File: config.mk
export PLATFORM = asap7
export DESIGN_NAME = serial_subtractor
export DESIGN_NICKNAME = d
export VERILOG_FILES = /design/src/rtl/serial_subtractor.sv
export SDC_FILE = /design/constraint.sdc
export NUM_CORES = 1
export LEC_CHECK = 0
export BUFFER_PORTS_ARGS = -buffer_cell BUFx4_ASAP7_75t_R
export CELL_PAD_IN_SITES_DETAIL_PLACEMENT = 1
export CELL_PAD_IN_SITES_GLOBAL_PLACEMENT = 1
export CORE_UTILIZATION = 23
export CORNER = BC
export DETAILED_ROUTE_END_ITERATION = 10
export HOLD_SLACK_MARGIN = 3.0
export PLACE_DENSITY = 0.58
export SLEW_MARGIN = 40
export SYNTH_ARGS = -nofsm -noshare
export SYNTH_HDL_FRONTEND = slang
export SYNTH_SLANG_ARGS = --single-unit
export TNS_END_PERCENT = 30
File: constraint.sdc
# times in ps, capacitances in fF
create_clock -name clk -period 240 [get_ports clk]
set_input_delay 12 -clock clk [delete_from_list [all_inputs] [get_ports clk]]
set_output_delay 12 -clock clk [all_outputs]
set_load 1 [all_outputs]
File: src/rtl/serial_subtractor.sv
// ============================================================================
// Module      : serial_subtractor
// Description : Bit-serial two's-complement subtractor (diff = a - b), LSB
//               first, one full-adder slice plus a carry flop, with
//               valid/ready handshakes on operands and result.
//               Optional macro SERIAL_SUB_ABS_EN adds a bit-serial magnitude
//               (ABS) pass producing `mag`; without it `mag` is tied to 0.
// Revision    : 1.0 - initial release
// ============================================================================
`default_nettype none

module serial_subtractor #(
  parameter int WIDTH = 4
) (
  input  logic             clk,
  input  logic             rst_n,
  input  logic             in_valid,
  output logic             in_ready,
  input  logic [WIDTH-1:0] a,
  input  logic [WIDTH-1:0] b,
  output logic             out_valid,
  input  logic             out_ready,
  output logic [WIDTH-1:0] diff,
  output logic             borrow,
  output logic             ovf,
  output logic             neg,
  output logic [WIDTH-1:0] mag
);

  localparam int         CNT_W    = (WIDTH > 2) ? $clog2(WIDTH) : 1;
  localparam [CNT_W-1:0] CNT_LOAD = CNT_W'(WIDTH - 1);

  typedef enum logic [1:0] {
    S_IDLE = 2'd0,
    S_RUN  = 2'd1,
`ifdef SERIAL_SUB_ABS_EN
    S_ABS  = 2'd3,
`endif
    S_DONE = 2'd2
  } state_t;

  state_t           r_state;
  state_t           w_next;

  logic [WIDTH-1:0] r_a;
  logic [WIDTH-1:0] r_b;
  logic [WIDTH-1:0] r_diff;
  logic [CNT_W-1:0] r_cnt;
  logic             r_carry;
  logic             r_borrow;
  logic             r_ovf;
  logic             r_neg;

  logic             w_fa_x;
  logic             w_fa_y;
  logic             w_sum;
  logic             w_cout;
  logic             w_last;
  logic             w_in_ready;
  logic             w_out_valid;

`ifdef SERIAL_SUB_ABS_EN
  logic [WIDTH-1:0] r_mag;
`endif

  // The single adder slice: RUN feeds a + ~b; ABS feeds ~diff + 0 (carry preset
  // to 1 supplies the +1 of both the subtraction and the negation).
  always_comb begin
    w_fa_x = r_a[0];
    w_fa_y = ~r_b[0];
`ifdef SERIAL_SUB_ABS_EN
    if (r_state == S_ABS) begin
      w_fa_x = ~r_diff[0];
      w_fa_y = 1'b0;
    end
`endif
  end

  assign w_sum  = w_fa_x ^ w_fa_y ^ r_carry;
  assign w_cout = (w_fa_x & w_fa_y) | (w_fa_x & r_carry) | (w_fa_y & r_carry);
  assign w_last = (r_cnt == '0);

  always_ff @(posedge clk or negedge rst_n) begin
    if (!rst_n) begin
      r_state <= S_IDLE;
    end else begin
      r_state <= w_next;
    end
  end

  always_comb begin
    w_next      = r_state;
    w_in_ready  = 1'b0;
    w_out_valid = 1'b0;
    case (r_state)
      S_IDLE: begin
        w_in_ready = 1'b1;
        if (in_valid) begin
          w_next = S_RUN;
        end
      end
      S_RUN: begin
        if (w_last) begin
`ifdef SERIAL_SUB_ABS_EN
          w_next = w_sum ? S_ABS : S_DONE;
`else
          w_next = S_DONE;
`endif
        end
      end
`ifdef SERIAL_SUB_ABS_EN
      S_ABS: begin
        if (w_last) begin
          w_next = S_DONE;
        end
      end
`endif
      S_DONE: begin
        w_out_valid = 1'b1;
        if (out_ready) begin
          w_next = S_IDLE;
        end
      end
      default: begin
        w_next = S_IDLE;
      end
    endcase
  end

  always_ff @(posedge clk or negedge rst_n) begin
    if (!rst_n) begin
      r_a      <= '0;
      r_b      <= '0;
      r_diff   <= '0;
      r_cnt    <= '0;
      r_carry  <= 1'b0;
      r_borrow <= 1'b0;
      r_ovf    <= 1'b0;
      r_neg    <= 1'b0;
`ifdef SERIAL_SUB_ABS_EN
      r_mag    <= '0;
`endif
    end else begin
      case (r_state)
        S_IDLE: begin
          if (in_valid) begin
            r_a     <= a;
            r_b     <= b;
            r_carry <= 1'b1;
            r_cnt   <= CNT_LOAD;
          end
        end
        S_RUN: begin
          r_a     <= r_a >> 1;
          r_b     <= r_b >> 1;
          r_diff  <= {w_sum, r_diff[WIDTH-1:1]};
          r_carry <= w_cout;
          r_cnt   <= r_cnt - CNT_W'(1);
          if (w_last) begin
            // r_carry here is the carry into the MSB; w_cout is the carry out.
            r_borrow <= ~w_cout;
            r_ovf    <= r_carry ^ w_cout;
            r_neg    <= w_sum;
`ifdef SERIAL_SUB_ABS_EN
            r_carry  <= 1'b1;
            r_cnt    <= CNT_LOAD;
            if (!w_sum) begin
              r_mag <= {w_sum, r_diff[WIDTH-1:1]};
            end
`endif
          end
        end
`ifdef SERIAL_SUB_ABS_EN
        S_ABS: begin
          // Rotate so diff is intact again after WIDTH cycles.
          r_diff  <= {r_diff[0], r_diff[WIDTH-1:1]};
          r_mag   <= {w_sum, r_mag[WIDTH-1:1]};
          r_carry <= w_cout;
          r_cnt   <= r_cnt - CNT_W'(1);
        end
`endif
        default: begin
        end
      endcase
    end
  end

  assign in_ready  = w_in_ready;
  assign out_valid = w_out_valid;
  assign diff      = r_diff;
  assign borrow    = r_borrow;
  assign ovf       = r_ovf;
  assign neg       = r_neg;

`ifdef SERIAL_SUB_ABS_EN
  assign mag = r_mag;
`else
  assign mag = '0;
`endif

endmodule

`default_nettype wire

==> results of run 1 <==
[sequential cells by signal, summed over array words and instances (netlist names), 2 cells and up]
register / count
r_b: 4
r_a: 4
r_cnt: 2
r_state: 2
diff: 4
[cell type report]
type / count / area share
Tap cell: 58 / 0.0855
Timing Repair Buffer: 23 / 0.114
Multi-Input combinational cell: 50 / 0.290
Tie cell: 24 / 0.0531
Clock buffer: 4 / 0.0199
Inverter: 23 / 0.0545
Sequential cell: 20 / 0.383
[worst register-to-register path, stage by stage, from the launching register on]
cell,delay (ps)
DFFASRHQNx1,53
INVx1,13
FAx1,53
AND5x1,32
AOI21x1,9
[report_power, final]
| part | switching [mW] | internal (mW) | total [mW] |
|---|---|---|---|
| logic | 0.158 | 0.164 | 0.322 |
| clock network | 0.0389 | 0.0357 | 0.0746 |
| registers | 0.0655 | 0.212 | 0.278 |
[per-layer routing]
layer	global-route usage	vias up	routed length (um)
M1	-	397	-
M2	0.0836	587	123
M3	0.0747	45	143
M4	0.0158	13	26
M5	0.0186	0	16
M6	0	0	0
M7	0	-	0
[layout by cell type (no fill, tap or decap), types with 3 or more instances in the layout]
cell type     n
DFFASRHQNx1  20
AO21x1        3
NOR2x1        3
BUFx2         6
AOI221x1      5
AND2x2        3
TIEHIx1      20
OR3x1         3
INVx1        22
OA21x2        6
AOI21x1       4
AND3x1       11
BUFx4        20
AND5x1        3
TIELOx1       4
[logic make-up (layout without fill, tap and decap cells)]
logic type,count (synthesis),count (layout),synth area share
adders and majority gates,1,1,0.0135
DFF,20,20,0.500
and+or+nand+nor,25,25,0.152
xor gates and xnor gates,1,1,0.0106
buffers and inverters,31,50,0.116
other,2,24,0.00577
AOI/OAI and AO/OA,23,23,0.202
[stage by stage]
stage / instances / hold WS [ps] / utilization
3_5_place_dp: 195 / 21.0 / 0.304
3_3_place_gp: 195 / 21.2 / 0.304
4_1_cts: 202 / 4.23 / 0.314
6_report: 202 / 5.33 / 0.314
2_1_floorplan: 125 / -4.90 / -
5_1_grt: 202 / 3.76 / 0.314
[what timing repair did]
action / CTS / global route
gates resized for setup: 0 / 0
hold endpoints to repair: 21 / 0
setup buffers: 0 / 0
hold buffers: 3 / 0
[Yosys cell counts]
master       count  area [um^2]
INVx1           22        0.962
DFFASRHQNx1     20         7.58
AND3x1          11        0.962
OA21x2           6        0.612
AOI221x1         5         1.02
BUFx2            5        0.365
AOI21x1          4        0.467
AND2x2           3        0.262
AND5x1           3        0.350
AO21x1           3        0.262
NOR2x1           3        0.262
OR3x1            3        0.262
BUFx3            2        0.175
AND4x1           1        0.102
AO221x1          1        0.146
AO32x1           1        0.117
AOI211x1         1        0.175
AOI22x1          1        0.146
BUFx6f           1        0.146
FAx1             1        0.204
INVx6            1        0.117
OAI21x1          1        0.117
OR4x1            1        0.102
TIEHIx1          1       0.0437
TIELOx1          1       0.0437
XNOR2x2          1        0.160
[final timing paths]
kind	endpoint	startpoint	slack (ps)	cells after the start
min in group asynchronous	ovf	rst_n	8	3
hold / removal	r_b[1]	b[1]	5	3
setup / recovery	out_valid	r_state[1]	51	3
max in group asynchronous	r_b[0]	rst_n	213	3
setup reg to reg	neg	r_carry	70	4
hold reg to reg	neg	neg	40	1
==> results.py, run 1 <==
metrics = {
    "cells_and_area": {
        "syn_to_final_growth_pct": 30.5,
        "fillers": 357,
        "ff_latch_area_um2": 7.58,
        "multi_input_area_um2": 5.73,
        "finalInstanceArea_um2": 19.8,
        "final_layout_size_suffix_gt1_frac": 0.264,
        "layout.nets": 158,
        "diodes": 0,
    },
    "critical_path": {
        "cp_slowest_stage_delay_ps": 68,
        "crit_required_ps": 228,
        "cpLargestDelayFamily": "flip-flops",
        "path_max_fanout": 11,
        "critPathKind": "flip-flop to output port",
        "path_buf_inv": 2,
        "path_cells": "INVx1 > AND2x2 > BUFx4",
        "slowest_stage": "DFFASRHQNx1",
        "end_kind": "output port",
        "arrival_ps": 177,
        "startpoint_type": "flip-flop",
    },
    "run": {
        "cap_violations": 0,
    },
    "timing": {
        "setup_viol": 0,
        "setup_ws_ps": 50.8,
        "fin_tns_setup_ps": 0,
        "fin_crit_sh": 0.788,
        "period_minus_slack_ps": 189,
        "max_freq_ghz": 5.29,
        "final_hold_viol_count": 0,
        "worst_pin_slew_ps": 72.6,
        "rsz0062_at_grt": "false",
        "skew_ps": 2.46,
        "maxSlewHeadroom": 0.773,
        "maxSlewViolCount": 0,
    },
    "detailed_routing": {
        "post_drt_wl_per_cell_um": 1.53,
        "routed_wl_um": 309,
        "drt-initial-drc-count": 15,
        "vias_per_cell": 5.16,
        "drtAntennaViolNets": 0,
        "first_pass_iters": 3,
        "route.detailed.drc": 0,
        "vias": 1042,
    },
    "logic_synthesis": {
        "yosysSeqAreaShare": 0.500,
        "ys_ff_latch": 20,
        "ys_warn_count": 1,
        "syn_area_um2": 15.2,
        "syn_area_per_cell_um2": 0.147,
        "yosysUniqueCellTypes": 26,
        "netlist_instances": 103,
    },
    "worst_hold_path": {
        "min-delay-path-class": "primary input to flip-flop",
    },
    "cts": {
        "root_buffer": "BUFx2",
        "cts_tree": "built",
        "clock_sinks": 20,
        "clk_pin_slew_ps": 25,
        "clock_latency_ps": 34,
        "htreeDepth": 1,
        "numCtsBuffers": 3,
        "cts_buffer_depth": 2,
    },
    "run_status": {
        "outcome": "complete, no violations",
    },
    "placement": {
        "post-place-ws_ps": 70.0,
        "io_buffers": 20,
        "routabilityCongestion": 0.508,
        "dpl.hpwl_um": 240,
        "place_area_um2": 19.2,
    },
    "power_and_ir_drop": {
        "leakagePower_nw": 8.46,
        "irDropWorstVdd_uv": 5160,
        "p_per_area_nw_per_um2": 34100,
        "p_total_mw": 0.675,
    },
    "floorplanning": {
        "rows": 29,
        "core_um2": 63.0,
        "io_pins": 25,
        "dieArea_um2": 102,
        "start_util": 0.241,
        "floorplan.die.width_um": 10.1,
        "dieHeight_um": 10.1,
    },
    "global_routing": {
        "grt_pass1_vias": 1038,
        "grt_pass1_wl_um": 496,
        "grt-ovfl-total": 0,
        "grt_usage": 0.0393,
        "grt_max_degree": 21,
    },
}
No activity file was read; power rests on OpenSTA's default activity.
==> run 2: changes to the inputs <==
Settings changed: PLACE_DENSITY 0.58 to 0.6.
Clock period 240 ps to 170 ps, I/O delays scaled along.
==> run 2 against run 1 <==
Core utilization is 0.95 points higher. Critical endpoint is now neg. Clock power grew 6.3%. Critical path type is now flip-flop to flip-flop. Clock-buffer cell count fell by 1. Sequential share of layout area fell by 1.1 points. Power is 46% higher.
==> results.py, run 2 (synthesis gave the netlist of run 1 again) <==
metrics = {
    "run_status": {
        "outcome": "complete, no violations",
    },
    "timing": {
        "setup_ws_ps": 5.10,
        "period_minus_slack_ps": 165,
        "final_hold_viol_count": 0,
        "fin_tns_setup_ps": 0,
        "worst_pin_slew_ps": 66.1,
        "skew_ps": 2.33,
        "fin_crit_sh": 0.970,
        "setup_viol": 0,
        "rsz0062_at_grt": "true",
        "max_freq_ghz": 6.06,
        "maxSlewHeadroom": 0.793,
        "whs_ps": 3.64,
        "maxSlewViolCount": 0,
    },
    "detailed_routing": {
        "vias_per_cell": 5.31,
        "route.detailed.drc": 0,
        "wl_m4_um": 22,
        "post_drt_wl_per_cell_um": 1.59,
        "routed.top_layer": "M5",
        "vias": 1115,
        "drt-initial-drc-count": 14,
        "wl_m2_um": 132,
        "first_pass_iters": 3,
        "routed_wl_um": 333,
        "drtAntennaViolNets": 0,
        "wl_m3_um": 159,
    },
    "cells_and_area": {
        "ff_latch_area_um2": 7.58,
        "final_core_utilization": 0.324,
        "layout_commonest_cell": "INVx1",
        "multi_input_area_um2": 5.73,
        "final_cell_mix": "22 x INVx1, 20 x DFFASRHQNx1, 20 x TIEHIx1, 20 x BUFx4, 11 x AND3x1",
        "diodes": 0,
        "fillers": 372,
        "layout.nets": 167,
        "final_layout_size_suffix_gt1_frac": 0.303,
        "syn_to_final_growth_pct": 34.4,
    },
    "power_and_ir_drop": {
        "irDropWorstVdd_uv": 7240,
        "p_per_area_nw_per_um2": 48200,
        "leakagePower_nw": 9.00,
    },
    "critical_path": {
        "path_cells": "FAx1 > AND5x1 > AOI21x1",
        "path_buf_inv": 0,
        "critPathKind": "flip-flop to flip-flop",
        "slowest_stage": "FAx1",
        "end_kind": "flip-flop",
        "cpLargestDelayFamily": "adder cells",
        "arrival_ps": 189,
        "startpoint_type": "flip-flop",
        "reg2reg_depth": 3,
        "path_max_fanout": 3,
        "cp_slowest_stage_delay_ps": 59,
        "crit_required_ps": 194,
        "worst-path-stages": 3,
    },
    "run": {
        "cap_violations": 0,
    },
    "cts": {
        "cts_tree": "built",
        "clk_pin_slew_ps": 25,
        "numCtsBuffers": 3,
        "htreeDepth": 1,
        "cts_buffer_depth": 2,
        "post_cts_resized": 0,
        "clock_sinks": 20,
        "root_buffer": "BUFx2",
        "clock_latency_ps": 34,
    },
    "floorplanning": {
        "core_um2": 63.0,
        "dieArea_um2": 102,
        "dieHeight_um": 10.1,
        "floorplan.die.width_um": 10.1,
        "io_pins": 25,
        "start_util": 0.241,
        "rows": 29,
    },
    "global_routing": {
        "grt_pass1_vias": 1148,
        "grt_max_degree": 21,
        "grt_usage": 0.0432,
        "grt_pass1_wl_um": 552,
        "grt-ovfl-total": 0,
    },
    "placement": {
        "routabilityCongestion": 0.499,
        "post-place-ws_ps": 6.51,
        "dpl.hpwl_um": 245,
        "io_buffers": 20,
    },
    "worst_hold_path": {
        "min-delay-path-class": "primary input to flip-flop",
        "hold_path_depth": 4,
    },
}
==> run 2: cell types whose count changed in the layout (fill, tap and decap cells not counted) <==
cell,before,now
BUFx2,6,7
BUFx8,1,0
BUFx3,0,8
==> run 2: power breakdown <==
group | internal (mW) | switching [mW]
Combinational | 0.269 | 0.268
Sequential | 0.300 | 0.0656
Clock | 0.0243 | 0.0550
==> run 2: layout make-up <==
cell class	count	share of cell area
multi-input combinational	50	0.281
tie	24	0.0515
inverter	23	0.0529
sequential	20	0.372
timing repair buffer	32	0.149
clock buffer	3	0.0107
tap	58	0.0830
==> run 2: worst paths after layout <==
check | start | endpoint | slack [ps]
max | r_b[0] | neg | 5
min | out_ready | r_state[1] | 4
max reg2reg | r_b[0] | neg | 5
min reg2reg | ovf | ovf | 40
max in group asynchronous | rst_n | r_a[3] | 147
min in group asynchronous | rst_n | r_carry | 6
==> run 2: worst register-to-register path: cells and delay by family (launching register included) <==
family / cells / stage delay [ps]
adder cells (fa/ha/maj): 1 / 59
flip-flops: 1 / 54
AND/OR/NAND/NOR: 1 / 32
AO/OA/AOI/OAI: 1 / 9
==> run 2: metal layers <==
metal / vias up / GRT usage
M7: - / 0
M1: 414 / -
M5: 0 / 0.0182
M4: 16 / 0.0150
M2: 637 / 0.0952
M3: 48 / 0.0828
M6: 0 / 0
==> run 2: stage by stage <==
stage          instance area [um^2]  total power [mW]  cells
2_1_floorplan                  16.1             0.759    125
3_3_place_gp                   19.6             0.882    200
3_5_place_dp                   19.6             0.891    200
4_1_cts                        20.4             0.987    210
5_1_grt                        20.4              1.02    210
6_report                       20.4             0.982    210
==> run 2: timing repair <==
item / 4_1_cts / 5_1_grt
endpoints found under the setup margin: 1 / 2
cloned: 0 / 0
hold buffers: 4 / 0
endpoints found under the hold margin: 22 / 0
setup buffers: 3 / 0
==> run 3: changes to the inputs <==
Settings changed: PLACE_DENSITY 0.6 to unset, PLACE_DENSITY_LB_ADDON set to 0.1.
==> run 3 against run 2 <==
Cell area up 0.79%. Die area did not move. Core utilization rose by 0.25 points. Critical path depth is the same. Non-clock buffer count up 1. Final cell count is 0.48% higher. Hold slack improved by 0.68 ps. Clock power fell by 2%. Clock-buffer cell count did not move. Power rose by 1.1%. Setup slack gained 0.32 ps. Critical endpoint is now out_valid. Largest power group unchanged.
==> results.py, run 3 (synthesis gave the netlist of run 1 again) <==
metrics = {
    "floorplanning": {
        "io_pins": 25,
        "start_util": 0.241,
        "dieArea_um2": 102,
        "dieHeight_um": 10.1,
        "core_um2": 63.0,
        "rows": 29,
        "floorplan.die.width_um": 10.1,
    },
    "power_and_ir_drop": {
        "leakagePower_nw": 9.23,
        "p_per_area_nw_per_um2": 48300,
        "p_total_mw": 0.993,
        "irDropWorstVdd_uv": 5710,
    },
    "global_routing": {
        "grt_usage": 0.0407,
        "grt_pass1_wl_um": 517,
        "grt-ovfl-total": 0,
        "grt_pass1_vias": 1078,
        "grt_max_degree": 21,
    },
    "cts": {
        "cts_buffer_depth": 2,
        "clock_sinks": 20,
        "clk_pin_slew_ps": 25,
        "numCtsBuffers": 3,
        "cts_tree": "built",
        "htreeDepth": 1,
        "clock_latency_ps": 34,
        "root_buffer": "BUFx2",
    },
    "run": {
        "cap_violations": 0,
    },
    "critical_path": {
        "arrival_ps": 156,
        "critPathKind": "flip-flop to output port",
        "slowest_stage": "DFFASRHQNx1",
        "path_buf_inv": 2,
        "rrSetupSlack_ps": 12,
        "cpLargestDelayFamily": "flip-flops",
        "startpoint_type": "flip-flop",
        "reg2reg_depth": 5,
        "path_cells": "BUFx3 > AND2x4 > BUFx4f",
        "cp_slowest_stage_delay_ps": 65,
        "end_kind": "output port",
        "crit_required_ps": 162,
        "path_max_fanout": 6,
        "worst-path-stages": 3,
    },
    "timing": {
        "rsz0062_at_grt": "false",
        "setup_viol": 0,
        "worst_pin_slew_ps": 64.3,
        "fin_crit_sh": 0.968,
        "skew_ps": 2.52,
        "maxSlewHeadroom": 0.799,
        "setup_ws_ps": 5.42,
        "final_hold_viol_count": 0,
        "max_freq_ghz": 6.08,
        "fin_tns_setup_ps": 0,
        "maxSlewViolCount": 0,
        "period_minus_slack_ps": 165,
    },
    "run_status": {
        "outcome": "complete, no violations",
    },
    "detailed_routing": {
        "post_drt_wl_per_cell_um": 1.50,
        "first_pass_iters": 2,
        "drtAntennaViolNets": 0,
        "vias_per_cell": 5.19,
        "routed_wl_um": 317,
        "route.detailed.drc": 0,
        "vias": 1095,
        "drt-initial-drc-count": 6,
    },
    "placement": {
        "post-place-cells": 201,
        "post-place-ws_ps": 13.9,
        "dpl.hpwl_um": 235,
        "io_buffers": 20,
        "routabilityCongestion": 0.511,
    },
    "cells_and_area": {
        "final_layout_size_suffix_gt1_frac": 0.314,
        "layout_commonest_cell": "INVx1",
        "layout.nets": 168,
        "fin_cells": 211,
        "syn_to_final_growth_pct": 35.5,
        "diodes": 0,
        "final_cell_mix": "21 x INVx1, 20 x DFFASRHQNx1, 20 x TIEHIx1",
    },
    "worst_hold_path": {
        "min-delay-path-class": "primary input to flip-flop",
        "hold_path_depth": 4,
    },
}
-- run 3: worst register-to-register path: stages, from the launching register on --
cell	delay, ps
DFFASRHQNx1	47
INVx1	13
FAx1	29
XNOR2x2	30
AND5x1	19
AOI21x1	9
-- run 3: where the power goes --
part | leakage [nW] | total [mW] | switching (mW) | internal [mW]
clock network | 0.130 | 0.0779 | 0.0537 | 0.0242
logic | 6.75 | 0.542 | 0.261 | 0.281
registers | 2.35 | 0.372 | 0.0727 | 0.300
total | 9.23 | 0.993 | 0.388 | 0.605
-- run 3: path summary, 6_finish.rpt --
kind | startpoint | end
setup / recovery | r_state[0] | out_valid
hold / removal | a[1] | r_a[1]
setup reg to reg | r_a[0] | ovf
hold reg to reg | neg | neg
max in group asynchronous | rst_n | r_a[0]
min in group asynchronous | rst_n | diff[3]
-- run 3: cell type report --
type / count / area (um^2)
clock buffer: 3 / 0.219
inverter: 23 / 1.09
timing repair buffer: 33 / 3.12
fill: 367 / 42.5
tie: 24 / 1.05
multi-input combinational: 50 / 5.79
sequential: 20 / 7.58
tap: 58 / 1.69
-- run 3: through the flow --
step / utilization / hold WS (ps) / cell area [um^2]
2_1_floorplan: - / -8.40 / 16.1
3_3_place_gp: 0.313 / 17.6 / 19.7
3_5_place_dp: 0.313 / 17.5 / 19.7
4_1_cts: 0.325 / 3.62 / 20.5
5_1_grt: 0.326 / 4.08 / 20.5
6_report: 0.326 / 4.32 / 20.5
-- run 3: layer usage --
metal,GRT usage,wire length [um],up-vias
M1,-,-,416
M2,0.0908,134,617
M3,0.0744,140,51
M4,0.0223,30,11
M5,0.0123,12,0
M6,0,0,0
M7,0,0,-
-- run 3: repair_timing --
item,4_1_cts,5_1_grt
gates resized for setup,3,0
hold buffers,5,0
setup endpoints to repair,2,2
pin swaps,0,0
endpoints found under the hold margin,22,0
setup buffers,1,1
